This run uses the ASAP7 PDK with modified .lib files. The gates' delay, capacitance and power values were changed, so the results differ from those of the original ASAP7. The other PDK files (.lef, .gds, wire RC) are unchanged.

--- config.mk ---
export PLATFORM = asap7
export DESIGN_NAME = bcd_conv_arbiter
export DESIGN_NICKNAME = d
export VERILOG_FILES = /design/src/rtl/bcd_conv_arbiter_pkg.sv /design/src/rtl/bin2bcd_seq.sv /design/src/rtl/bcd_conv_arbiter.sv
export SDC_FILE = /design/constraint.sdc
export NUM_CORES = 1
export LEC_CHECK = 0
export ABC_AREA = 1
export ABC_CLOCK_PERIOD_IN_PS = 508
export BUFFER_PORTS_ARGS = -buffer_cell BUFx2_ASAP7_75t_R
export CAP_MARGIN = 20
export CORE_ASPECT_RATIO = 1.1
export CORE_MARGIN = 2.5
export CORE_UTILIZATION = 25
export CORNER = TC
export CTS_CLUSTER_DIAMETER = 15
export DETAILED_ROUTE_END_ITERATION = 10
export GPL_TIMING_DRIVEN = 0
export SLEW_MARGIN = 25
export SYNTH_ARGS = -nofsm -noshare
export SYNTH_HDL_FRONTEND = slang
export SYNTH_HIERARCHICAL = 1
export SYNTH_MINIMUM_KEEP_SIZE = 0
export SYNTH_SLANG_ARGS = --single-unit
export TC_NLDM_LIB_FILES = /design/modified/asap7sc7p5t_AO_RVT_TT_nldm_211120.lib /design/modified/asap7sc7p5t_INVBUF_RVT_TT_nldm_220122.lib /design/modified/asap7sc7p5t_OA_RVT_TT_nldm_211120.lib /design/modified/asap7sc7p5t_SIMPLE_RVT_TT_nldm_211120.lib /design/modified/asap7sc7p5t_SEQ_RVT_TT_nldm_220123.lib
--- constraint.sdc ---
# times in ps, capacitances in fF
create_clock -name clk -period 508 [get_ports clk]
set_input_delay 25.4 -clock clk [delete_from_list [all_inputs] [get_ports clk]]
set_output_delay 25.4 -clock clk [all_outputs]
set_load 3 [all_outputs]
--- src/rtl/bcd_conv_arbiter_pkg.sv ---
// Shared definitions for the BCD converter arbiter: FSM states, digit width, defaults.
package bcd_conv_arbiter_pkg;

    localparam int unsigned DIGIT_W            = 4;
    localparam int unsigned DEF_NUM_REQ        = 4;
    localparam int unsigned DEF_BIN_W          = 14;
    localparam int unsigned DEF_BCD_DIGITS     = 4;
    localparam int unsigned DEF_ID_W           = 2;

    typedef enum logic [1:0] {
        ST_IDLE = 2'd0,
        ST_CONV = 2'd1,
        ST_RESP = 2'd2
    } state_t;

    // Largest value representable with the given number of BCD digits (10^digits - 1).
    function automatic int unsigned bcd_max(input int unsigned digits);
        int unsigned m;
        m = 1;
        for (int unsigned i = 0; i < digits; i++) begin
            m = m * 10;
        end
        return m - 1;
    endfunction

endpackage

--- src/rtl/bin2bcd_seq.sv ---
// Iterative double-dabble converter: one operand bit per cycle, BIN_W cycles per operand.
module bin2bcd_seq
    import bcd_conv_arbiter_pkg::*;
#(
    parameter int unsigned BIN_W      = DEF_BIN_W,
    parameter int unsigned BCD_DIGITS = DEF_BCD_DIGITS
) (
    input  logic                          clk,
    input  logic                          rst,
    input  logic                          start,
    input  logic [BIN_W-1:0]              bin_in,
    output logic                          busy,
    output logic                          done,
    output logic [DIGIT_W*BCD_DIGITS-1:0] bcd_out
);

    localparam int unsigned BCD_W = DIGIT_W * BCD_DIGITS;
    localparam int unsigned CNT_W = $clog2(BIN_W + 1);

    logic [BIN_W-1:0] shreg;
    logic [CNT_W-1:0] cnt;
    logic [BCD_W-1:0] adj_c;

    // Add-3 correction of every digit that is 5 or more before the next shift.
    always_comb begin
        adj_c = bcd_out;
        for (int d = 0; d < int'(BCD_DIGITS); d++) begin
            if (bcd_out[DIGIT_W*d +: DIGIT_W] >= 4'd5) begin
                adj_c[DIGIT_W*d +: DIGIT_W] = bcd_out[DIGIT_W*d +: DIGIT_W] + 4'd3;
            end
        end
    end

    // Load on start, then shift the corrected digits and the operand left once per cycle.
    // done is high during the cycle in which the final shift takes place.
    always_ff @(posedge clk) begin
        if (rst) begin
            shreg   <= '0;
            cnt     <= '0;
            bcd_out <= '0;
            busy    <= 1'b0;
            done    <= 1'b0;
        end else if (start) begin
            shreg   <= bin_in;
            cnt     <= '0;
            bcd_out <= '0;
            busy    <= 1'b1;
            done    <= 1'b0;
        end else if (busy) begin
            bcd_out <= {adj_c[BCD_W-2:0], shreg[BIN_W-1]};
            shreg   <= {shreg[BIN_W-2:0], 1'b0};
            cnt     <= cnt + CNT_W'(1);
            done    <= (cnt == CNT_W'(BIN_W - 2));
            if (cnt == CNT_W'(BIN_W - 1)) begin
                busy <= 1'b0;
            end
        end else begin
            done <= 1'b0;
        end
    end

endmodule

--- src/rtl/bcd_conv_arbiter.sv ---
// Round-robin arbiter sharing one sequential binary-to-BCD converter among NUM_REQ clients.
module bcd_conv_arbiter
    import bcd_conv_arbiter_pkg::*;
#(
    parameter int unsigned NUM_REQ    = DEF_NUM_REQ,
    parameter int unsigned BIN_W      = DEF_BIN_W,
    parameter int unsigned BCD_DIGITS = DEF_BCD_DIGITS,
    parameter int unsigned ID_W       = DEF_ID_W
) (
    input  logic                          clk,
    input  logic                          rst,
    input  logic [NUM_REQ-1:0]            req_valid,
    input  logic [NUM_REQ*BIN_W-1:0]      req_data,
    output logic [NUM_REQ-1:0]            req_ready,
    output logic                          rsp_valid,
    input  logic                          rsp_ready,
    output logic [DIGIT_W*BCD_DIGITS-1:0] rsp_bcd,
    output logic [ID_W-1:0]               rsp_id,
    output logic                          rsp_ovf,
    output logic                          busy
);

    localparam int unsigned BCD_W   = DIGIT_W * BCD_DIGITS;
    localparam int unsigned BCD_MAX = bcd_max(BCD_DIGITS);
    localparam logic [BCD_W-1:0] ALL_NINES = {BCD_DIGITS{4'h9}};

    state_t               state;
    logic [ID_W-1:0]      rr_ptr;
    logic [ID_W-1:0]      id_q;
    logic                 ovf_q;

    int unsigned          idx_c;
    logic                 win_found_c;
    logic [ID_W-1:0]      win_id_c;
    logic [NUM_REQ-1:0]   win_onehot_c;
    logic [BIN_W-1:0]     win_data_c;
    logic                 hs_c;

    logic                 conv_busy;
    logic                 conv_done;
    logic [BCD_W-1:0]     conv_bcd;

    // Round-robin search: first valid requester at or after rr_ptr, wrapping modulo NUM_REQ.
    always_comb begin
        idx_c        = 0;
        win_found_c  = 1'b0;
        win_id_c     = '0;
        win_onehot_c = '0;
        for (int unsigned k = 0; k < NUM_REQ; k++) begin
            idx_c = (32'(rr_ptr) + k) % NUM_REQ;
            if (!win_found_c && ((req_valid & (NUM_REQ'(1) << idx_c)) != '0)) begin
                win_found_c  = 1'b1;
                win_id_c     = ID_W'(idx_c);
                win_onehot_c = NUM_REQ'(1) << idx_c;
            end
        end
    end

    // Grant is only offered while idle; the winner's operand is steered to the converter.
    always_comb begin
        req_ready  = (state == ST_IDLE) ? win_onehot_c : '0;
        win_data_c = BIN_W'(req_data >> (32'(win_id_c) * BIN_W));
        hs_c       = (state == ST_IDLE) && win_found_c;
    end

    bin2bcd_seq #(
        .BIN_W      (BIN_W),
        .BCD_DIGITS (BCD_DIGITS)
    ) u_conv (
        .clk     (clk),
        .rst     (rst),
        .start   (hs_c),
        .bin_in  (win_data_c),
        .busy    (conv_busy),
        .done    (conv_done),
        .bcd_out (conv_bcd)
    );

    // Control FSM: grant and latch in IDLE, wait out the conversion, then present the
    // result one cycle into RESP and hold it until the consumer accepts it.
    always_ff @(posedge clk) begin
        if (rst) begin
            state     <= ST_IDLE;
            rr_ptr    <= '0;
            id_q      <= '0;
            ovf_q     <= 1'b0;
            rsp_valid <= 1'b0;
            rsp_bcd   <= '0;
            rsp_id    <= '0;
            rsp_ovf   <= 1'b0;
            busy      <= 1'b0;
        end else begin
            case (state)
                ST_IDLE: begin
                    if (hs_c) begin
                        state  <= ST_CONV;
                        busy   <= 1'b1;
                        id_q   <= win_id_c;
                        ovf_q  <= (32'(win_data_c) > BCD_MAX);
                        rr_ptr <= ID_W'((32'(win_id_c) + 32'd1) % NUM_REQ);
                    end
                end
                ST_CONV: begin
                    if (conv_done) begin
                        state <= ST_RESP;
                    end
                end
                ST_RESP: begin
                    if (rsp_valid) begin
                        if (rsp_ready) begin
                            state     <= ST_IDLE;
                            busy      <= 1'b0;
                            rsp_valid <= 1'b0;
                        end
                    end else if (!conv_busy) begin
                        rsp_valid <= 1'b1;
                        rsp_bcd   <= ovf_q ? ALL_NINES : conv_bcd;
                        rsp_id    <= id_q;
                        rsp_ovf   <= ovf_q;
                    end
                end
                default: begin
                    state <= ST_IDLE;
                    busy  <= 1'b0;
                end
            endcase
        end
    end

endmodule

--- asap7_excerpts/config.mk ---
# From asap7/config.mk (excerpt)
# The design's config.mk overrides what is set with ?=.
export DONT_USE_CELLS          = *x1p*_ASAP7* *xp*_ASAP7*
export DONT_USE_CELLS          += SDF* ICG*
export PLACE_DENSITY ?= 0.60
export MIN_ROUTING_LAYER       ?= M2
export MIN_CLK_ROUTING_LAYER   ?= M4
export MAX_ROUTING_LAYER       ?= M7
--- asap7_excerpts/tech.lef ---
# From asap7/lef/asap7_tech_1x_201209.lef (excerpt)
LAYER M2
  TYPE ROUTING ;
  DIRECTION HORIZONTAL ;
  WIDTH 0.018 ;
  PITCH 0.045 0.036 ;
END M2
LAYER M3
  TYPE ROUTING ;
  DIRECTION VERTICAL ;
  PITCH 0.036 ;
  WIDTH 0.018 ;
END M3
LAYER M4
  TYPE ROUTING ;
  DIRECTION HORIZONTAL ;
  PITCH 0.048 ;
  WIDTH 0.024 ;
END M4
LAYER M5
  TYPE ROUTING ;
  DIRECTION VERTICAL ;
  PITCH 0.048 ;
  WIDTH 0.024 ;
END M5
LAYER M6
  TYPE ROUTING ;
  DIRECTION HORIZONTAL ;
  PITCH 0.064 ;
  WIDTH 0.032 ;
END M6
LAYER M7
  TYPE ROUTING ;
  DIRECTION VERTICAL ;
  PITCH 0.064 ;
  WIDTH 0.032 ;
  TYPE ROUTING ;
  DIRECTION VERTICAL ;
END M7
# From asap7/lef/asap7sc7p5t_28_R_1x_220121a.lef (excerpt)
SITE asap7sc7p5t
  CLASS CORE ;
  SIZE 0.054 BY 0.270 ;
END asap7sc7p5t
--- asap7_excerpts/setRC.tcl ---
# From asap7/setRC.tcl (excerpt)
# Resistance in kohm and capacitance in fF, per um of wire. Final timing uses extracted values instead.
set_layer_rc -layer M2 -resistance 4.62311E-02 -capacitance 1.84542E-01
set_layer_rc -layer M3 -resistance 3.63251E-02 -capacitance 1.53955E-01
set_layer_rc -layer M4 -resistance 2.03083E-02 -capacitance 1.89434E-01
set_layer_rc -layer M5 -resistance 1.93005E-02 -capacitance 1.71593E-01
set_layer_rc -layer M6 -resistance 1.18619E-02 -capacitance 1.76146E-01
set_layer_rc -layer M7 -resistance 1.25311E-02 -capacitance 1.47030E-01
set_wire_rc -signal -resistance 3.23151E-02 -capacitance 1.73323E-01
set_wire_rc -clock -resistance 5.13971E-02 -capacitance 1.44549E-01
--- asap7_excerpts/modified/cells.lib ---
/* modified .lib: these are not the original PDK's values */
/* Excerpt of the modified library that the flow read. Cells: for some kinds of gate, the type with
   the most instances after synthesis (run 1). It also covers part of the worst setup path after
   synthesis (run 1). Delay tables are given for some arcs of that path, cut to the rows and columns
   near its slews and loads. Where several tables fit an arc's edges, the slowest sets its delay;
   tables that set no delay on this path are left out. Further tables are examples, with their first
   few index points only. Units and nominal conditions, the same in each file, are given once.
   Everything else is left out. */
/* /design/modified/asap7sc7p5t_AO_RVT_TT_nldm_211120.lib (modified) */
library (asap7sc7p5t_AO_RVT_TT_nldm_211120) {
  delay_model : table_lookup;
  capacitive_load_unit (1,ff);
  leakage_power_unit : "1pW";
  time_unit : "1ps";
  voltage_unit : "1V";
  input_threshold_pct_fall : 50;
  input_threshold_pct_rise : 50;
  nom_voltage : 0.7;
  output_threshold_pct_fall : 50;
  output_threshold_pct_rise : 50;
  slew_lower_threshold_pct_fall : 10;
  slew_lower_threshold_pct_rise : 10;
  slew_upper_threshold_pct_fall : 90;
  slew_upper_threshold_pct_rise : 90;
  lu_table_template (delay_template_7x7_x1) {
    variable_1 : input_net_transition;
    variable_2 : total_output_net_capacitance;
  }
  cell (AOI21x1_ASAP7_75t_R) {
    area : 0.11664;
    leakage_power () {
      value : 215.83;
    }
    pin (Y) {
      direction : output;
      function : "(!A1 * !B) + (!A2 * !B)";
      max_capacitance : 23.04;
    }
    pin (A1) {
      direction : input;
      capacitance : 0.956767;
    }
    pin (A2) {
      direction : input;
      capacitance : 0.828429;
    }
    pin (B) {
      direction : input;
      capacitance : 0.975558;
    }
  }
  cell (AOI22x1_ASAP7_75t_R) {
    area : 0.1458;
    pin (Y) {
      direction : output;
      function : "(!A1 * !B1) + (!A1 * !B2) + (!A2 * !B1) + (!A2 * !B2)";
      max_capacitance : 46.08;
      timing () {
        related_pin : "A1";
        timing_sense : negative_unate;
        timing_type : combinational;
        when : "(A2 * !B1 * B2)";
        cell_rise (delay_template_7x7_x1) {
          index_1 ("10, 20, 40, 80");
          index_2 ("0.72, 1.44, 2.88");
          values ( \
            "11.5817, 14.0004, 18.8923", \
            "14.4201, 16.856, 21.7761", \
            "18.8448, 21.992, 27.4667", \
            "24.7819, 28.9416, 36.415" \
          );
        }
      }
    }
    pin (A1) {
      direction : input;
      capacitance : 0.921275;
    }
    pin (A2) {
      direction : input;
      capacitance : 1.0367;
    }
    pin (B1) {
      direction : input;
      capacitance : 0.840611;
    }
    pin (B2) {
      direction : input;
      capacitance : 0.964361;
    }
  }
}
/* /design/modified/asap7sc7p5t_INVBUF_RVT_TT_nldm_220122.lib (modified) */
library (asap7sc7p5t_INVBUF_RVT_TT_nldm_211120) {
  lu_table_template (delay_template_7x7_x1) {
    variable_1 : input_net_transition;
    variable_2 : total_output_net_capacitance;
  }
  power_lut_template (power_template_7x7_x1) {
    variable_1 : input_transition_time;
    variable_2 : total_output_net_capacitance;
  }
  cell (BUFx12f_ASAP7_75t_R) {
    area : 0.26244;
    pin (Y) {
      direction : output;
      function : "A";
      max_capacitance : 368.64;
      timing () {
        related_pin : "A";
        timing_sense : positive_unate;
        timing_type : combinational;
        cell_fall (delay_template_7x7_x1) {
          index_1 ("20, 40, 80, 160");
          index_2 ("5.76, 11.52, 23.04, 46.08");
          values ( \
            "28.5417, 31.6545, 36.8416, 46.0701", \
            "36.4172, 39.6329, 44.9633, 54.2835", \
            "47.2007, 50.6789, 56.249, 65.8284", \
            "61.9293, 65.7635, 71.8554, 81.7345" \
          );
        }
      }
    }
    pin (A) {
      direction : input;
      capacitance : 2.08516;
    }
  }
  cell (BUFx2_ASAP7_75t_R) {
    area : 0.0729;
    leakage_power () {
      value : 260.574;
    }
    pin (Y) {
      direction : output;
      function : "A";
      max_capacitance : 92.16;
    }
    pin (A) {
      direction : input;
      capacitance : 0.475508;
    }
  }
  cell (INVx1_ASAP7_75t_R) {
    area : 0.04374;
    leakage_power () {
      value : 71.1107;
    }
    pin (Y) {
      direction : output;
      function : "!A";
      max_capacitance : 46.08;
      internal_power () {
        related_pin : "A";
        rise_power (power_template_7x7_x1) {
          index_1 ("5, 10, 20");
          index_2 ("0.72, 1.44");
          values ( \
            "0.124008, 0.127252", \
            "0.118562, 0.121623", \
            "0.116652, 0.118587" \
          );
        }
      }
    }
    pin (A) {
      direction : input;
      capacitance : 0.607529;
    }
  }
  cell (INVx2_ASAP7_75t_R) {
    area : 0.05832;
    pin (Y) {
      direction : output;
      function : "!A";
      max_capacitance : 92.16;
      timing () {
        related_pin : "A";
        timing_sense : negative_unate;
        timing_type : combinational;
        cell_rise (delay_template_7x7_x1) {
          index_1 ("20, 40");
          index_2 ("1.44, 2.88");
          values ( \
            "11.4028, 15.2638", \
            "15.315, 20.686" \
          );
        }
      }
    }
    pin (A) {
      direction : input;
      capacitance : 1.16895;
    }
  }
}
/* /design/modified/asap7sc7p5t_OA_RVT_TT_nldm_211120.lib (modified) */
library (asap7sc7p5t_OA_RVT_TT_nldm_211120) {
  lu_table_template (delay_template_7x7_x1) {
    variable_1 : input_net_transition;
    variable_2 : total_output_net_capacitance;
  }
  cell (OA21x2_ASAP7_75t_R) {
    area : 0.10206;
    leakage_power () {
      value : 289.85;
    }
    pin (Y) {
      direction : output;
      function : "(A1 * B) + (A2 * B)";
      max_capacitance : 92.16;
      timing () {
        related_pin : "A1";
        timing_sense : positive_unate;
        timing_type : combinational;
        cell_fall (delay_template_7x7_x1) {
          index_1 ("10, 20, 40");
          index_2 ("1.44, 2.88");
          values ( \
            "32.903, 37.4576", \
            "36.2089, 40.7582", \
            "42.2328, 46.8136" \
          );
        }
      }
    }
    pin (A1) {
      direction : input;
      capacitance : 0.499216;
    }
    pin (A2) {
      direction : input;
      capacitance : 0.526402;
    }
    pin (B) {
      direction : input;
      capacitance : 0.515389;
    }
  }
}
/* /design/modified/asap7sc7p5t_SIMPLE_RVT_TT_nldm_211120.lib (modified) */
library (asap7sc7p5t_SIMPLE_RVT_TT_nldm_211120) {
  lu_table_template (delay_template_7x7_x1) {
    variable_1 : input_net_transition;
    variable_2 : total_output_net_capacitance;
  }
  power_lut_template (power_template_7x7_x1) {
    variable_1 : input_transition_time;
    variable_2 : total_output_net_capacitance;
  }
  cell (AND2x2_ASAP7_75t_R) {
    area : 0.08748;
    leakage_power () {
      value : 354.993;
    }
    pin (Y) {
      direction : output;
      function : "(A * B)";
      max_capacitance : 92.16;
      timing () {
        related_pin : "A";
        timing_sense : positive_unate;
        timing_type : combinational;
        cell_rise (delay_template_7x7_x1) {
          index_1 ("10, 20");
          index_2 ("2.88, 5.76");
          values ( \
            "38.1451, 47.9895", \
            "41.772, 51.5912" \
          );
        }
      }
    }
    pin (A) {
      direction : input;
      capacitance : 0.565491;
    }
    pin (B) {
      direction : input;
      capacitance : 0.615797;
    }
  }
  cell (NAND2x1_ASAP7_75t_R) {
    area : 0.08748;
    leakage_power () {
      value : 140.503;
    }
    pin (Y) {
      direction : output;
      function : "(!A) + (!B)";
      max_capacitance : 46.08;
      timing () {
        related_pin : "A";
        timing_sense : negative_unate;
        timing_type : combinational;
        cell_rise (delay_template_7x7_x1) {
          index_1 ("5, 10");
          index_2 ("0.72, 1.44");
          values ( \
            "13.4902, 17.3437", \
            "15.7203, 19.7002" \
          );
        }
      }
    }
    pin (A) {
      direction : input;
      capacitance : 1.03969;
    }
    pin (B) {
      direction : input;
      capacitance : 1.03985;
    }
  }
  cell (NOR2x1_ASAP7_75t_R) {
    area : 0.08748;
    leakage_power () {
      value : 128.018;
    }
    pin (Y) {
      direction : output;
      function : "(!A * !B)";
      max_capacitance : 46.08;
      internal_power () {
        related_pin : "B";
        rise_power (power_template_7x7_x1) {
          index_1 ("5, 10");
          index_2 ("0.72, 1.44");
          values ( \
            "0.303348, 0.309293", \
            "0.293731, 0.302878" \
          );
        }
      }
    }
    pin (A) {
      direction : input;
      capacitance : 0.901224;
    }
    pin (B) {
      direction : input;
      capacitance : 0.915462;
    }
  }
  cell (NOR3x1_ASAP7_75t_R) {
    area : 0.16038;
    pin (Y) {
      direction : output;
      function : "(!A * !B * !C)";
      max_capacitance : 46.08;
      timing () {
        related_pin : "C";
        timing_sense : negative_unate;
        timing_type : combinational;
        cell_fall (delay_template_7x7_x1) {
          index_1 ("10, 20, 40");
          index_2 ("1.44, 2.88");
          values ( \
            "13.9271, 18.2924", \
            "16.9459, 21.231", \
            "22.568, 27.4463" \
          );
        }
      }
    }
    pin (A) {
      direction : input;
      capacitance : 1.18426;
    }
    pin (B) {
      direction : input;
      capacitance : 1.15039;
    }
    pin (C) {
      direction : input;
      capacitance : 1.11168;
    }
  }
  cell (OR2x2_ASAP7_75t_R) {
    area : 0.08748;
    leakage_power () {
      value : 391.985;
    }
    pin (Y) {
      direction : output;
      function : "(A) + (B)";
      max_capacitance : 92.16;
      timing () {
        related_pin : "A";
        timing_sense : positive_unate;
        timing_type : combinational;
        cell_rise (delay_template_7x7_x1) {
          index_1 ("5, 10, 20");
          index_2 ("1.44, 2.88");
          values ( \
            "15.5128, 18.3414", \
            "16.9919, 19.8339", \
            "19.8153, 22.6206" \
          );
        }
      }
    }
    pin (A) {
      direction : input;
      capacitance : 0.648598;
    }
    pin (B) {
      direction : input;
      capacitance : 0.666578;
    }
  }
}
/* /design/modified/asap7sc7p5t_SEQ_RVT_TT_nldm_220123.lib (modified) */
library (asap7sc7p5t_SEQ_RVT_TT_nldm_220123) {
  lu_table_template (delay_template_7x7) {
    variable_1 : input_net_transition;
    variable_2 : total_output_net_capacitance;
  }
  power_lut_template (passive_power_template_7x1) {
    variable_1 : input_transition_time;
  }
  cell (DFFHQNx1_ASAP7_75t_R) {
    area : 0.2916;
    leakage_power () {
      value : 323.929;
    }
    pin (QN) {
      direction : output;
      function : "IQN";
      max_capacitance : 46.08;
      timing () {
        related_pin : "CLK";
        timing_sense : non_unate;
        timing_type : rising_edge;
        cell_fall (delay_template_7x7) {
          index_1 ("5, 10, 20");
          index_2 ("0.72, 1.44, 2.88");
          values ( \
            "62.1932, 69.3619, 80.7545", \
            "64.5754, 71.7421, 83.1358", \
            "69.0572, 76.226, 87.6174" \
          );
        }
      }
    }
    pin (CLK) {
      direction : input;
      capacitance : 0.617157;
      internal_power () {
        when : "(!D * !QN)";
        fall_power (passive_power_template_7x1) {
          index_1 ("5, 10, 20");
          values ( \
            "0.906662, 0.90124, 0.891919" \
          );
        }
      }
    }
    pin (D) {
      direction : input;
      capacitance : 0.726469;
    }
    ff (IQN,IQNN) {
      clocked_on : "CLK";
      next_state : "!D";
    }
  }
}
The following results are with the modified .lib, not the original.
## Word-level counts from Yosys, hierarchy flattened

Cells that the tools add are included.

- Output and inout bits: 25
- Bits in registers: 64
- Logic and storage cells: 103
- Bits of input ports: 63

- Shifts and indexed selects: 5
- Equal/unequal tests: 8
- $add $sub $neg: 9
- $lt $le $gt $ge: 5
- Reductions and logical operators: 19
- Bitwise operators: 7
- Multiplexer cells: 35
- $mul: 1

Operator list:

| cell | number |
|---|---|
| $shr 56x6->14 | 1 |
| $mux 4 | 8 |
| $mux 14 | 2 |
| $and 4x4->4 | 4 |
| $ge 4x3->1 const B | 4 |
| $mux 16 | 1 |
| $mux 2 | 8 |
| $reduce_bool 4->1 | 4 |
| $shl 1x2->4 const A | 4 |
| $gt 14x14->1 const B | 1 |
| $mux 1 | 13 |
| $add 4x2->4 const B | 3 |
| $eq 4x4->1 const B | 2 |
| $reduce_and 4->1 | 2 |
| $ne 2x2->1 const B | 3 |
| $pmux 2 s3 | 1 |
| $mul 2x3->5 const B | 1 |
| $add 2x1->2 const B | 2 |
| $add 2x2->2 const B | 2 |
| $add 4x1->4 const B | 1 |
| $logic_and 1x1->1 | 4 |
| $add 3x2->3 const B | 1 |
| $logic_not 1->1 | 3 |
| $mux 3 | 1 |
| other kinds (11) | 13 |

## Depth between registers and ports, before layout

Gate-level depths: netlist (run 1).

- Depth in word-level cells: 16
- Depth in mapped cells: 20
- Depth with buffers taken out: 18

## Modules after synthesis

Netlist (run 1), hierarchy kept.

By module, submodules not included:

| module | instances | area an instance (um^2) | cells each | sequential area each (um^2) |
|---|---|---|---|---|
| bcd_conv_arbiter | 1 | 37.704 | 339 | 8.165 |
| bin2bcd_seq | 1 | 34.569 | 292 | 10.498 |

## Least setup slack after synthesis (run 1)

OpenSTA, ideal clock, no wires.

- Path type: register -> register
- Start point: register rr_ptr[0]
- End point: register u_conv.shreg[10]
- Path slack: 53.2 ps
- Cell stages (with the launch flop): 15
- Library setup time: 28.4 ps
- Path buffers: 4
- Period minus slack after synthesis: 454.8 ps
- Data required time: 479.6 ps
- Arrival time: 426.4 ps
- Path through: DFFHQNx1 BUFx12f INVx8 NOR2x1 AOI22x1 AND2x2 NOR3x1 OA21x2 BUFx6f BUFx6f INVx2 BUFx3 OA21x2 INVx1 NOR3x1

- Elaborated cells between the ends (all ways): 34
- Classes of those cells: add/sub (3); mul (1); shift (5); mux (9); bitwise (4); reduce/logical (12)

RTL lines:

| what | RTL line | text |
|---|---|---|
| start, declared | bcd_conv_arbiter.sv:28 | `logic [ID_W-1:0] rr_ptr;` |
| start signal, assigned | bcd_conv_arbiter.sv:100 | `rr_ptr <= ID_W'((32'(win_id_c) + 32'd1) % NUM_REQ);` |
| parallel branches: the longest is 12 deep, another holds $add 2x1->2 | -- |  |
| $mux 1 (*) | bcd_conv_arbiter.sv:51 | `if (!win_found_c && ((req_valid & (NUM_REQ'(1) << idx_c)) != '0)) begin` |
| $logic_and 1x1->1 (*) | bcd_conv_arbiter.sv:63 | `hs_c = (state == ST_IDLE) && win_found_c;` |
| named net hs_c | bcd_conv_arbiter.sv:37 | `logic hs_c;` |
| $mux 14 or $reduce_bool 2->1 (tied branches) | -- |  |
| end signal, assigned | bin2bcd_seq.sv:44 | `shreg <= bin_in;` |
| end signal, assigned | bin2bcd_seq.sv:51 | `shreg <= {shreg[BIN_W-2:0], 1'b0};` |
| end, declared | bin2bcd_seq.sv:20 | `logic [BIN_W-1:0] shreg;` |

Mark *: on every way through the listed nets, which the timed path passes.
A chain may end at the register's enable or synchronous reset.

## Worst setup path in the final report (run 1)

- Start point: register rr_ptr[0]
- End point: register u_conv.shreg[0]

- Cells in the longest elaborated chain, start to end: 16
- Elaborated cells between the ends (all ways): 34
- Classes of those cells: add/sub (3); mul (1); shift (5); mux (9); bitwise (4); reduce/logical (12)

Ends and longest elaborated chain:

| what | RTL line | text |
|---|---|---|
| parallel branches: the longest is 12 deep, another holds $add 2x1->2 | -- |  |
| $mux 2 (*) | bcd_conv_arbiter.sv:51 |  |
| $mul 2x3->5 (*) | bcd_conv_arbiter.sv:62 | `win_data_c = BIN_W'(req_data >> (32'(win_id_c) * BIN_W));` |
| $shr 56x6->14 (*) | bcd_conv_arbiter.sv:62 |  |
| named net win_data_c[0] | bcd_conv_arbiter.sv:36 | `logic [BIN_W-1:0] win_data_c;` |
| $mux 14 (*) | bin2bcd_seq.sv:43 | `end else if (start) begin` |

Marks and branches as above.

## The excerpt's cells in the synthesized netlist (run 1)

Cells by type:

| cell | number | total area (um^2) |
|---|---|---|
| INVx1 | 155 | 6.780 |
| NOR2x1 | 100 | 8.748 |
| DFFHQNx1 | 64 | 18.662 |
| NOR3x1 | 59 | 9.462 |
| AOI21x1 | 54 | 6.299 |
| OA21x2 | 46 | 4.695 |
| BUFx2 | 15 | 1.094 |
| NAND2x1 | 13 | 1.137 |
| AOI22x1 | 9 | 1.312 |
| INVx2 | 7 | 0.408 |
| AND2x2 | 5 | 0.437 |
| BUFx12f | 2 | 0.525 |
| OR2x2 | 1 | 0.087 |
| types not in the excerpt (18) | 101 | 12.626 |
| total | 631 | 72.273 |

## Slew, load and delay along the worst setup path after synthesis (run 1)

OpenSTA, ideal clock, no wires.

- Path type: register -> register
- Clock arrival at the launching flip-flop: 0.0 ps

Arc by arc:

| cell | pins | edge in and out | input transition (ps) | load (fF) | cell delay (ps) | output arrival (ps) |
|---|---|---|---|---|---|---|
| DFFHQNx1 | CLK->QN | rise->fall | 0.0 | 2.08 | 72.1 | 72.1 |
| BUFx12f | A->Y | fall->fall | 40.3 | 13.37 | 40.6 | 112.7 |
| INVx8 | A->Y | fall->rise | 19.0 | 10.70 | 14.8 | 127.4 |
| NOR2x1 | B->Y | rise->fall | 17.5 | 2.39 | 15.1 | 142.5 |
| AOI22x1 | A1->Y | fall->rise | 21.1 | 0.57 | 14.1 | 156.6 |
| AND2x2 | A->Y | rise->rise | 15.7 | 4.23 | 44.8 | 201.4 |
| NOR3x1 | C->Y | rise->fall | 36.9 | 2.38 | 24.8 | 226.3 |
| OA21x2 | A1->Y | fall->fall | 27.0 | 1.07 | 37.1 | 263.4 |
| BUFx6f | A->Y | fall->fall | 13.6 | 7.58 | 29.6 | 293.0 |
| BUFx6f | A->Y | fall->fall | 17.6 | 9.85 | 33.4 | 326.4 |
| INVx2 | A->Y | fall->rise | 21.0 | 2.53 | 14.6 | 341.0 |
| BUFx3 | A->Y | rise->rise | 16.6 | 5.10 | 32.9 | 373.8 |
| OA21x2 | A1->Y | rise->rise | 25.4 | 0.61 | 33.1 | 406.9 |
| INVx1 | A->Y | rise->fall | 11.7 | 1.18 | 10.1 | 417.0 |
| NOR3x1 | A->Y | fall->rise | 11.3 | 0.73 | 9.4 | 426.4 |

- Arrival time: 426.4 ps
- Data required time: 479.6 ps
- Path slack: 53.2 ps

The following results are with the modified .lib, not the original.
==> flow_metrics.env, run 1 <==
export IMPL_powerDensity_nw_per_um2=13700
export IMPL_multi_input_area_um2=42.4
export IMPL_drive_above_1_share=0.328
export IMPL_synth_seq_cells=64
export IMPL_finalWorstSetupSlack_ps=14.5
export IMPL_post_dp_hpwl_um=1240
export IMPL_setup_viol=0
export IMPL_r2r_slack_ps=15
export IMPL_r2r_start="rr_ptr[0]$_SDFFE_PP0P_"
export IMPL_synth_top_cell_area_share=0.258
export IMPL_finalHoldViolCount=0
export IMPL_final_cell_mix="157 x INVx1, 104 x BUFx2, 99 x NOR2x1"
export IMPL_drt_iter0_markers=89
export IMPL_place_inst=848
export IMPL_wl_m2_um=642
export IMPL_grt_pass1_wl_um=2350
export IMPL_mappedNetlistArea_um2=72.3
export IMPL_hold_end="ovf_q$_SDFFE_PP0P_"
export IMPL_critical_path_peak_fanout=8
export IMPL_yosysSeqAreaShare=0.258
export IMPL_track_usage=0.0373
export IMPL_fin_util=0.306
export IMPL_outcome="finished clean"
export IMPL_diodes=0
export IMPL_die_area_um2=484
export IMPL_vias_per_cell=5.49
export IMPL_tns_ps=0
export IMPL_worstMarginPinSlew_ps=83.5
export IMPL_yosys_warnings=33
export IMPL_grt_max_degree=11
export IMPL_wl_m4_um=219
export IMPL_vdd_drop_max_uv=4630
export IMPL_crit_arrival_ps=568
export IMPL_p_leak_nw=119
export IMPL_relSlewSlack=0.739
export IMPL_io_buffers=87
export IMPL_synth_area_leaders="DFFHQNx1 26%, NOR3x1 13%, NOR2x1 12%, INVx1 9.4%, AOI21x1 8.7%"
export IMPL_worstSetupStartpointType="register"
export IMPL_max_cap_violations=0
export IMPL_globalRouteOverflowTotal=0
export IMPL_rsz0062_at_grt="true"
export IMPL_fin_crit_sh=0.971
export IMPL_clk_pin_slew_worst_paths_ps=33
export IMPL_drv_slew=0
export IMPL_nFillCells=1359
export IMPL_place_congestion=0.528
export IMPL_postSynthCellCount=631
export IMPL_routedWlPerCell_um=1.68
export IMPL_clk_latency_ps=86
export IMPL_preCtsSetupSlack_ps=20.6
export IMPL_hold_path_class="in -> reg"
export IMPL_clock_root_buffer="BUFx4"
export IMPL_stdcell_count=887
export IMPL_end_kind="register"
export IMPL_cts_max_level=3
export IMPL_dieHeight_um=22.8
export IMPL_p_total_mw=1.19
export IMPL_holdCritStartpoint="req_data[27]"
export IMPL_syn_nets=694
export IMPL_drt_first_pass_iters=4
export IMPL_cts_sinks=64
export IMPL_die_w_um=21.2
export IMPL_wirelength_um=1490
export IMPL_cp_data_required_time_ps=583
export IMPL_synth_top_area_cell="DFFHQNx1"
export IMPL_synth_distinct_cells=31
export IMPL_core_um2=283
export IMPL_avgSynthCellArea_um2=0.115
export IMPL_rows=65
export IMPL_skew_ps=5.56
export IMPL_initial_utilization=0.255
export IMPL_drc=0
export IMPL_cts_inserted_buffers=9
export IMPL_fmax_mhz=2030
export IMPL_cts_tree="built"
export IMPL_vias=4872
export IMPL_path_class="reg -> reg"
export IMPL_clock_tree_buffer_depth=2
export IMPL_seq_area_um2=18.7
export IMPL_r2r_cells=16
export IMPL_finalNetCount=815
export IMPL_wl_m3_um=601
export IMPL_layout_commonest_cell="INVx1"
export IMPL_ant_nets=0
export IMPL_io_pins=88
export IMPL_holdPathStages=9
export IMPL_syn2layout_area_growth_pct=20.2
export IMPL_grt_pass1_vias=4720
export IMPL_r2r_end="u_conv/shreg[0]$_SDFFE_PP0P_"
export IMPL_min_period_ps=493
## metal layers
layer | vias to the layer above | track usage | share of wire
M1 | 2193 | - | -
M2 | 2479 | 0.0803 | 0.43
M3 | 167 | 0.0622 | 0.40
M4 | 33 | 0.0336 | 0.15
M5 | 0 | 0.00831 | 0.018
M6 | 0 | 0 | 0
M7 | - | 0 | 0
## synth_stat cells
master	n
INVx1	155
NOR2x1	100
DFFHQNx1	64
NOR3x1	59
AOI21x1	54
OA21x2	46
AO21x1	17
OAI21x1	16
BUFx2	15
NAND2x1	13
BUFx6f	11
AO22x1	10
NOR2x2	10
AOI22x1	9
AOI211x1	8
BUFx3	7
INVx2	7
AND2x2	5
NAND2x2	5
AND3x1	4
OA211x2	3
BUFx12f	2
BUFx4f	2
NOR3x2	2
INVx3	1
INVx4	1
INVx5	1
INVx8	1
OAI22x1	1
OR2x2	1
OR3x1	1
## worst max path at each step
| stage | start | to | slack, ps | depth (start not counted) |
|---|---|---|---|---|
| 2_1_floorplan | rr_ptr[0]$_SDFFE_PP0P_ | u_conv/shreg[10]$_SDFFE_PP0P_ | 53 | 14 |
| 3_3_place_gp | rr_ptr[0]$_SDFFE_PP0P_ | u_conv/shreg[11]$_SDFFE_PP0P_ | 18 | 14 |
| 3_5_place_dp | rr_ptr[0]$_SDFFE_PP0P_ | u_conv/shreg[10]$_SDFFE_PP0P_ | 21 | 14 |
| 4_1_cts | rr_ptr[0]$_SDFFE_PP0P_ | req_ready[3] | 0.09 | 13 |
| 5_1_grt | rr_ptr[0]$_SDFFE_PP0P_ | req_ready[3] | -2 | 14 |
| 6_report | rr_ptr[0]$_SDFFE_PP0P_ | u_conv/shreg[0]$_SDFFE_PP0P_ | 15 | 16 |
## final cells by class
class                           count  share of cell area
Buffer                             36              0.0497
Clock buffer                        9              0.0106
Clock inverter                      7             0.00504
Inverter                          166              0.0885
Multi-Input combinational cell    364               0.489
Sequential cell                    64               0.215
Tap cell                          130              0.0437
Timing Repair Buffer              111              0.0989
## sequential cells by signal (all words and copies together), names as in the netlist
name	cells
u_conv/done	1
id_q	2
state	2
busy	1
ovf_q	1
rr_ptr	2
rsp_id	2
rsp_ovf	1
u_conv/cnt	4
rsp_bcd	16
u_conv/shreg	14
u_conv/busy	1
rsp_valid	1
u_conv/bcd_out	16
## critical path, cell delays in order (launching register included)
cell and delay [ps]:
DFFHQNx1 86, BUFx12 52, INVx11 14, NOR2x1 16, AOI22x1 21, BUFx3 29, AOI211x1 16, INVx1 15
OAI21x1 19, NOR2x2 23, BUFx12f 30, BUFx3 34, OA21x2 34, AO21x1 20, NAND2x1 15, OAI22x1 20
BUFx2 31
## report_power, final
part / internal, mW / leakage (nW) / total (mW) / switching [mW]
clock network: 0.0339 / 2.62 / 0.0975 / 0.0636
registers: 0.304 / 20.0 / 0.315 / 0.0107
logic: 0.366 / 96.6 / 0.780 / 0.413
total: 0.704 / 119 / 1.19 / 0.488
## repair_timing
| action | 4_1_cts | 5_1_grt |
|---|---|---|
| endpoints found under the setup margin | 3 | 16 |
| gates resized for setup | 6 | 19 |
| hold endpoints to repair | 12 | 0 |
| hold buffers | 6 | 0 |
| setup buffers | 4 | 13 |
| pin swaps | 5 | 11 |
| cloned | 1 | 0 |
## per-stage QoR
step	hold WS, ps	cell area [um^2]
after floorplan	49.1	72.3
after global placement	64.8	82.4
after detailed placement	65.0	82.4
after CTS	2.79	84.9
after global routing	4.12	86.8
final	5.45	86.8
## cell families (layout without fill, tap and decap cells)
| logic type | Yosys count | after routing | synth area share |
|---|---|---|---|
| AO/OA/AOI/OAI | 164 | 164 | 0.261 |
| buffers and inverters | 203 | 329 | 0.161 |
| flip-flops | 64 | 64 | 0.258 |
| AND/OR/NAND/NOR | 200 | 200 | 0.319 |
No activity file was read; power rests on OpenSTA's default activity.
==> inputs of run 2 (changes only) <==
Settings changed: BUFFER_PORTS_ARGS -buffer_cell BUFx2_ASAP7_75t_R to -buffer_cell BUFx4_ASAP7_75t_R, SLEW_MARGIN 25 to unset.
The following results are with the modified .lib, not the original.
==> run 2 against run 1 <==
Effect of this change:
- via count grew 1.8%
- first-iteration DRC count decreased by 36%
- combinational power fell by 1%
- count of clock-buffer cells in the layout stayed put
- critical path depth is 2 lower
- clock power hardly changed
- worst hold slack better by 3.1 ps
- total power decreased by 0.92%
- critical path type is now reg -> out
- largest power group unchanged
==> flow_metrics.env, run 2 (same netlist as run 1, synthesis figures left out) <==
export IMPL_r2r_end="u_conv/shreg[11]$_SDFFE_PP0P_"
export IMPL_fmax_mhz=2050
export IMPL_slowest_stage="DFFHQNx1"
export IMPL_core_um2=283
export IMPL_rsz0062_at_grt="true"
export IMPL_stdcell_count=880
export IMPL_fin_crit_sh=0.959
export IMPL_path_class="reg -> out"
export IMPL_routed_top_layer="M5"
export IMPL_clock_tree_buffer_depth=2
export IMPL_drive_above_1_share=0.323
export IMPL_nFillCells=1396
export IMPL_drt_iter0_markers=57
export IMPL_cts_tree="built"
export IMPL_r2r_start="rr_ptr[0]$_SDFFE_PP0P_"
export IMPL_vias_per_cell=5.64
export IMPL_vias=4960
export IMPL_fin_util=0.312
export IMPL_relSlewSlack=0.740
export IMPL_p_leak_nw=126
export IMPL_die_area_um2=484
export IMPL_globalRouteOverflowTotal=0
export IMPL_crit_path_start="rr_ptr[0]$_SDFFE_PP0P_"
export IMPL_cts_max_level=3
export IMPL_grt_pass1_wl_um=2450
export IMPL_track_usage=0.0387
export IMPL_clock_root_buffer="BUFx4"
export IMPL_wl_m3_um=636
export IMPL_critical_path_peak_fanout=8
export IMPL_min_period_ps=487
export IMPL_outcome="finished clean"
export IMPL_finalNetCount=808
export IMPL_drv_slew=0
export IMPL_initial_utilization=0.255
export IMPL_setup_viol=0
export IMPL_hold_path_class="in -> reg"
export IMPL_cts_inserted_buffers=9
export IMPL_skew_ps=5.02
export IMPL_wl_m4_um=227
export IMPL_tns_ps=0
export IMPL_drc=0
export IMPL_path_cells="BUFx12 > INVx11 > NOR3x1 > NOR2x1 > INVx1 > NOR2x1 > NOR3x1 > INVx1 > AOI21x1 > NOR2x2 > BUFx12f > NOR2x2 > AND2x2 > BUFx4f"
export IMPL_final_cell_mix="156 x INVx1, 98 x NOR2x1, 95 x BUFx4"
export IMPL_io_buffers=87
export IMPL_grt_pass1_vias=4880
export IMPL_max_cap_violations=0
export IMPL_max_stage_delay_ps=80
export IMPL_endpoint="req_ready[3]"
export IMPL_place_congestion=0.524
export IMPL_rows=65
export IMPL_end_kind="output port"
export IMPL_powerDensity_nw_per_um2=13400
export IMPL_worstMarginPinSlew_ps=83.3
export IMPL_grt_max_degree=11
export IMPL_drt_first_pass_iters=4
export IMPL_ant_nets=0
export IMPL_r2r_cells=14
export IMPL_vdd_drop_max_uv=3310
export IMPL_routedWlPerCell_um=1.74
export IMPL_preCtsSetupSlack_ps=19.1
export IMPL_wl_m2_um=634
export IMPL_cp_data_required_time_ps=483
export IMPL_wirelength_um=1530
export IMPL_clk_latency_ps=86
export IMPL_place_inst=848
export IMPL_diodes=0
export IMPL_finalHoldViolCount=0
export IMPL_dieHeight_um=22.8
export IMPL_io_pins=88
export IMPL_reg_largest_list="rsp_bcd x16, u_conv/bcd_out x16, u_conv/shreg x14"
export IMPL_crit_arrival_ps=462
export IMPL_cts_sinks=64
export IMPL_r2r_slack_ps=22
export IMPL_hold_ws_ps=8.53
export IMPL_die_w_um=21.2
export IMPL_syn2layout_area_growth_pct=22.3
export IMPL_finalWorstSetupSlack_ps=20.6
export IMPL_layout_commonest_cell="INVx1"
export IMPL_clk_pin_slew_worst_paths_ps=32
export IMPL_worstSetupStartpointType="register"
export IMPL_post_dp_hpwl_um=1270
[run 2: metrics by stage]
| stage | instance area, um^2 | power (mW) |
|---|---|---|
| finish | 88.4 | 1.18 |
| global route | 88.4 | 1.23 |
| CTS | 87.1 | 1.16 |
| detailed placement | 84.9 | 1.05 |
| global placement | 84.9 | 1.05 |
| floorplan | 72.3 | 0.962 |
[run 2: worst min path at each step]
stage,start,to,cells past startpoint
floorplan,rst,u_conv/shreg[0]$_SDFFE_PP0P_,2
global placement,u_conv/shreg[13]$_SDFFE_PP0P_,u_conv/bcd_out[0]$_SDFFE_PP0P_,1
detailed placement,u_conv/shreg[13]$_SDFFE_PP0P_,u_conv/bcd_out[0]$_SDFFE_PP0P_,1
CTS,req_data[28],u_conv/shreg[0]$_SDFFE_PP0P_,5
global route,req_data[28],u_conv/shreg[0]$_SDFFE_PP0P_,5
finish,req_data[28],u_conv/shreg[0]$_SDFFE_PP0P_,5
[run 2: worst max-delay path, delay by kind of cell, from the launching register on]
kind                   cells  cell delay [ps]
AOI/OAI and AO/OA          1               14
buffers and inverters      6              143
DFF                        1               80
and+or+nand+nor            7              133
[run 2: layer usage]
metal	up-vias	global-route usage
M3	188	0.0659
M6	0	0
M7	-	0
M5	0	0.00960
M2	2562	0.0830
M1	2179	-
M4	31	0.0323
[run 2: power breakdown]
part           internal [mW]  switching [mW]  total, mW
Sequential             0.304          0.0104      0.314
Clock                 0.0339          0.0635     0.0975
Combinational          0.358           0.411      0.769
Total                  0.696           0.485       1.18
[run 2: cell type report]
class,count,area [um^2],share of cell area
Buffer,37,4.34,0.0492
Clock buffer,9,0.919,0.0104
Clock inverter,7,0.437,0.00495
Inverter,166,7.71,0.0873
Multi-Input combinational cell,364,42.3,0.478
Sequential cell,64,18.7,0.211
Tap cell,130,3.79,0.0429
Timing Repair Buffer,103,10.2,0.116
[run 2: what timing repair did]
item	CTS	global route
hold buffers	4	0
pin swaps	1	7
setup buffers	4	8
resized for setup	5	12
endpoints found under the hold margin	6	0
endpoints found under the setup margin	3	4
==> inputs of run 3 (changes only) <==
--- a/config.mk
+++ b/config.mk
@@ -17,4 +17,5 @@
 export DETAILED_ROUTE_END_ITERATION = 10
 export GPL_TIMING_DRIVEN = 0
+export SKIP_CTS_REPAIR_TIMING = 1
 export SYNTH_ARGS = -nofsm -noshare
 export SYNTH_HDL_FRONTEND = slang
==> constraint.sdc (replaced) <==
# times in ps, capacitances in fF
create_clock -name clk -period 508 [get_ports clk]
set_input_delay 25.4 -clock clk [delete_from_list [all_inputs] [get_ports clk]]
set_output_delay 25.4 -clock clk [all_outputs]
set_load 10 [all_outputs]
The following results are with the modified .lib, not the original.
==> run 3 against run 2 <==
Effect of this change:
- final cell count up 0.68%
- count of clock-buffer cells in the layout unchanged
- worst setup slack lost 3.2 ps
- worst hold slack got worse by 0.14 ps
- utilization increased by 0.55 points
- largest power group unchanged
- non-clock buffer count is 6 higher
- clock skew increased by 0.25 ps
- maximum frequency fell by 0.66%
- sequential power about the same
- via count is 0.26% higher
- sequential share of layout area decreased by 0.37 points
==> flow_metrics.env, run 3 (same netlist as run 1, synthesis figures left out) <==
export IMPL_outcome="finished clean"
export IMPL_worstSetupStartpointType="register"
export IMPL_finalWorstSetupSlack_ps=17.4
export IMPL_globalRouteOverflowTotal=0
export IMPL_drv_slew=0
export IMPL_stdcell_area_um2=89.9
export IMPL_wirelength_um=1550
export IMPL_io_pins=88
export IMPL_p_sw_frac=0.417
export IMPL_cts_inserted_buffers=9
export IMPL_seq_area_um2=18.7
export IMPL_cp_data_required_time_ps=483
export IMPL_hold_path_class="in -> reg"
export IMPL_nFillCells=1396
export IMPL_grt_pass1_wl_um=2440
export IMPL_finalHoldViolCount=0
export IMPL_core_um2=283
export IMPL_post_dp_hpwl_um=1270
export IMPL_relSlewSlack=0.738
export IMPL_path_class="reg -> out"
export IMPL_clk_latency_ps=86
export IMPL_routedWlPerCell_um=1.75
export IMPL_r2r_cells=15
export IMPL_clockPowerShare=0.080
export IMPL_syn2layout_area_growth_pct=24.4
export IMPL_preCtsSetupSlack_ps=19.1
export IMPL_critical_path_peak_fanout=8
export IMPL_clk_pin_slew_worst_paths_ps=32
export IMPL_worstMarginPinSlew_ps=83.8
export IMPL_drt_iter0_markers=38
export IMPL_holdCritStartpoint="req_data[28]"
export IMPL_clock_root_buffer="BUFx4"
export IMPL_final_cell_mix="154 x INVx1, 96 x NOR2x1, 94 x BUFx4"
export IMPL_cts_max_level=3
export IMPL_die_w_um=21.2
export IMPL_rows=65
export IMPL_crit_arrival_ps=465
export IMPL_drive_above_1_share=0.337
export IMPL_io_buffers=87
export IMPL_hold_end="u_conv/shreg[0]$_SDFFE_PP0P_"
export IMPL_grt_pass1_vias=4835
export IMPL_powerDensity_nw_per_um2=13600
export IMPL_drt_first_pass_iters=3
export IMPL_vias=4973
export IMPL_r2r_slack_ps=18
export IMPL_multi_input_area_um2=42.9
export IMPL_fin_util=0.317
export IMPL_crit_path_start="rr_ptr[0]$_SDFFE_PP0P_"
export IMPL_end_kind="output port"
export IMPL_clock_tree_buffer_depth=2
export IMPL_place_inst=848
export IMPL_layout_commonest_cell="INVx1"
export IMPL_finalNetCount=814
export IMPL_vdd_drop_max_uv=3360
export IMPL_stdcell_count=886
export IMPL_holdPathStages=5
export IMPL_cts_tree="built"
export IMPL_initial_utilization=0.255
export IMPL_p_int_mw=0.714
export IMPL_drc=0
export IMPL_min_period_ps=491
export IMPL_cts_sinks=64
export IMPL_skew_ps=5.27
export IMPL_r2r_start="rr_ptr[0]$_SDFFE_PP0P_"
export IMPL_diodes=0
export IMPL_p_leak_nw=131
export IMPL_combPwrFrac=0.663
export IMPL_fmax_mhz=2040
export IMPL_rsz0062_at_grt="true"
export IMPL_power_switching_mw=0.511
export IMPL_setup_viol=0
export IMPL_ant_nets=0
export IMPL_placed_cell_area_um2=84.9
export IMPL_p_seq_frac=0.257
export IMPL_die_area_um2=484
export IMPL_reg_largest_list="rsp_bcd x16, u_conv/bcd_out x16, u_conv/shreg x14"
export IMPL_dieHeight_um=22.8
export IMPL_max_cap_violations=0
export IMPL_fin_crit_sh=0.966
export IMPL_track_usage=0.0385
export IMPL_grt_max_degree=11
export IMPL_vias_per_cell=5.61
export IMPL_place_congestion=0.524
export IMPL_r2r_end="u_conv/shreg[9]$_SDFFE_PP0P_"
## run 3: how the worst max path moves through the flow
stage,end,cells after the start
2_1_floorplan,u_conv/shreg[10]$_SDFFE_PP0P_,14
3_3_place_gp,u_conv/shreg[10]$_SDFFE_PP0P_,14
3_5_place_dp,u_conv/shreg[9]$_SDFFE_PP0P_,14
4_1_cts,req_ready[1],13
5_1_grt,req_ready[1],13
6_report,req_ready[1],13
## run 3: critical path: stages, from the launching register on
cell and delay, ps:
DFFHQNx1 86, BUFx12 52, INVx11 15, NOR3x2 13, NOR2x2 14, NAND2x2 23
AOI211x1 19, INVx1 12, OAI21x1 23, NOR2x2 24, BUFx12f 31, NAND2x2 15
NOR2x1 13, BUFx6f 32
## run 3: stage by stage
stage | total power [mW] | hold WS [ps] | TNS (ps)
after floorplan | 0.980 | 49.1 | 0
after CTS | 1.16 | -15.8 | -117
final | 1.22 | 8.39 | 0
after global placement | 1.06 | 64.8 | 0
after detailed placement | 1.07 | 63.8 | 0
after global routing | 1.28 | 3.09 | -14.5
## run 3: layer usage
metal  wire length, um  vias to the layer above  global-route usage  part of all wire
M2                 648                     2571              0.0832              0.42
M7                   0                        -                   0                 0
M6                   0                        0                   0                 0
M3                 647                      180              0.0650              0.42
M1                   -                     2188                   -                 -
M5                  29                        0             0.00968             0.019
M4                 226                       34              0.0324              0.15
## run 3: area by class of cell
type                       count  area share
tap                          130      0.0422
multi-input combinational    364       0.477
timing repair buffer         109       0.124
sequential                    64       0.208
clock inverter                 7     0.00486
inverter                     166      0.0859
clock buffer                   9      0.0102
buffer                        37      0.0486
## run 3: power groups by stage
stage | registers [mW] | clock network, mW | logic, mW
global route | 0.316 | 0.105 | 0.855
global placement | 0.326 | 0 | 0.738
CTS | 0.315 | 0.100 | 0.741
finish | 0.315 | 0.0976 | 0.812
detailed placement | 0.326 | 0 | 0.740
floorplan | 0.325 | 0 | 0.655
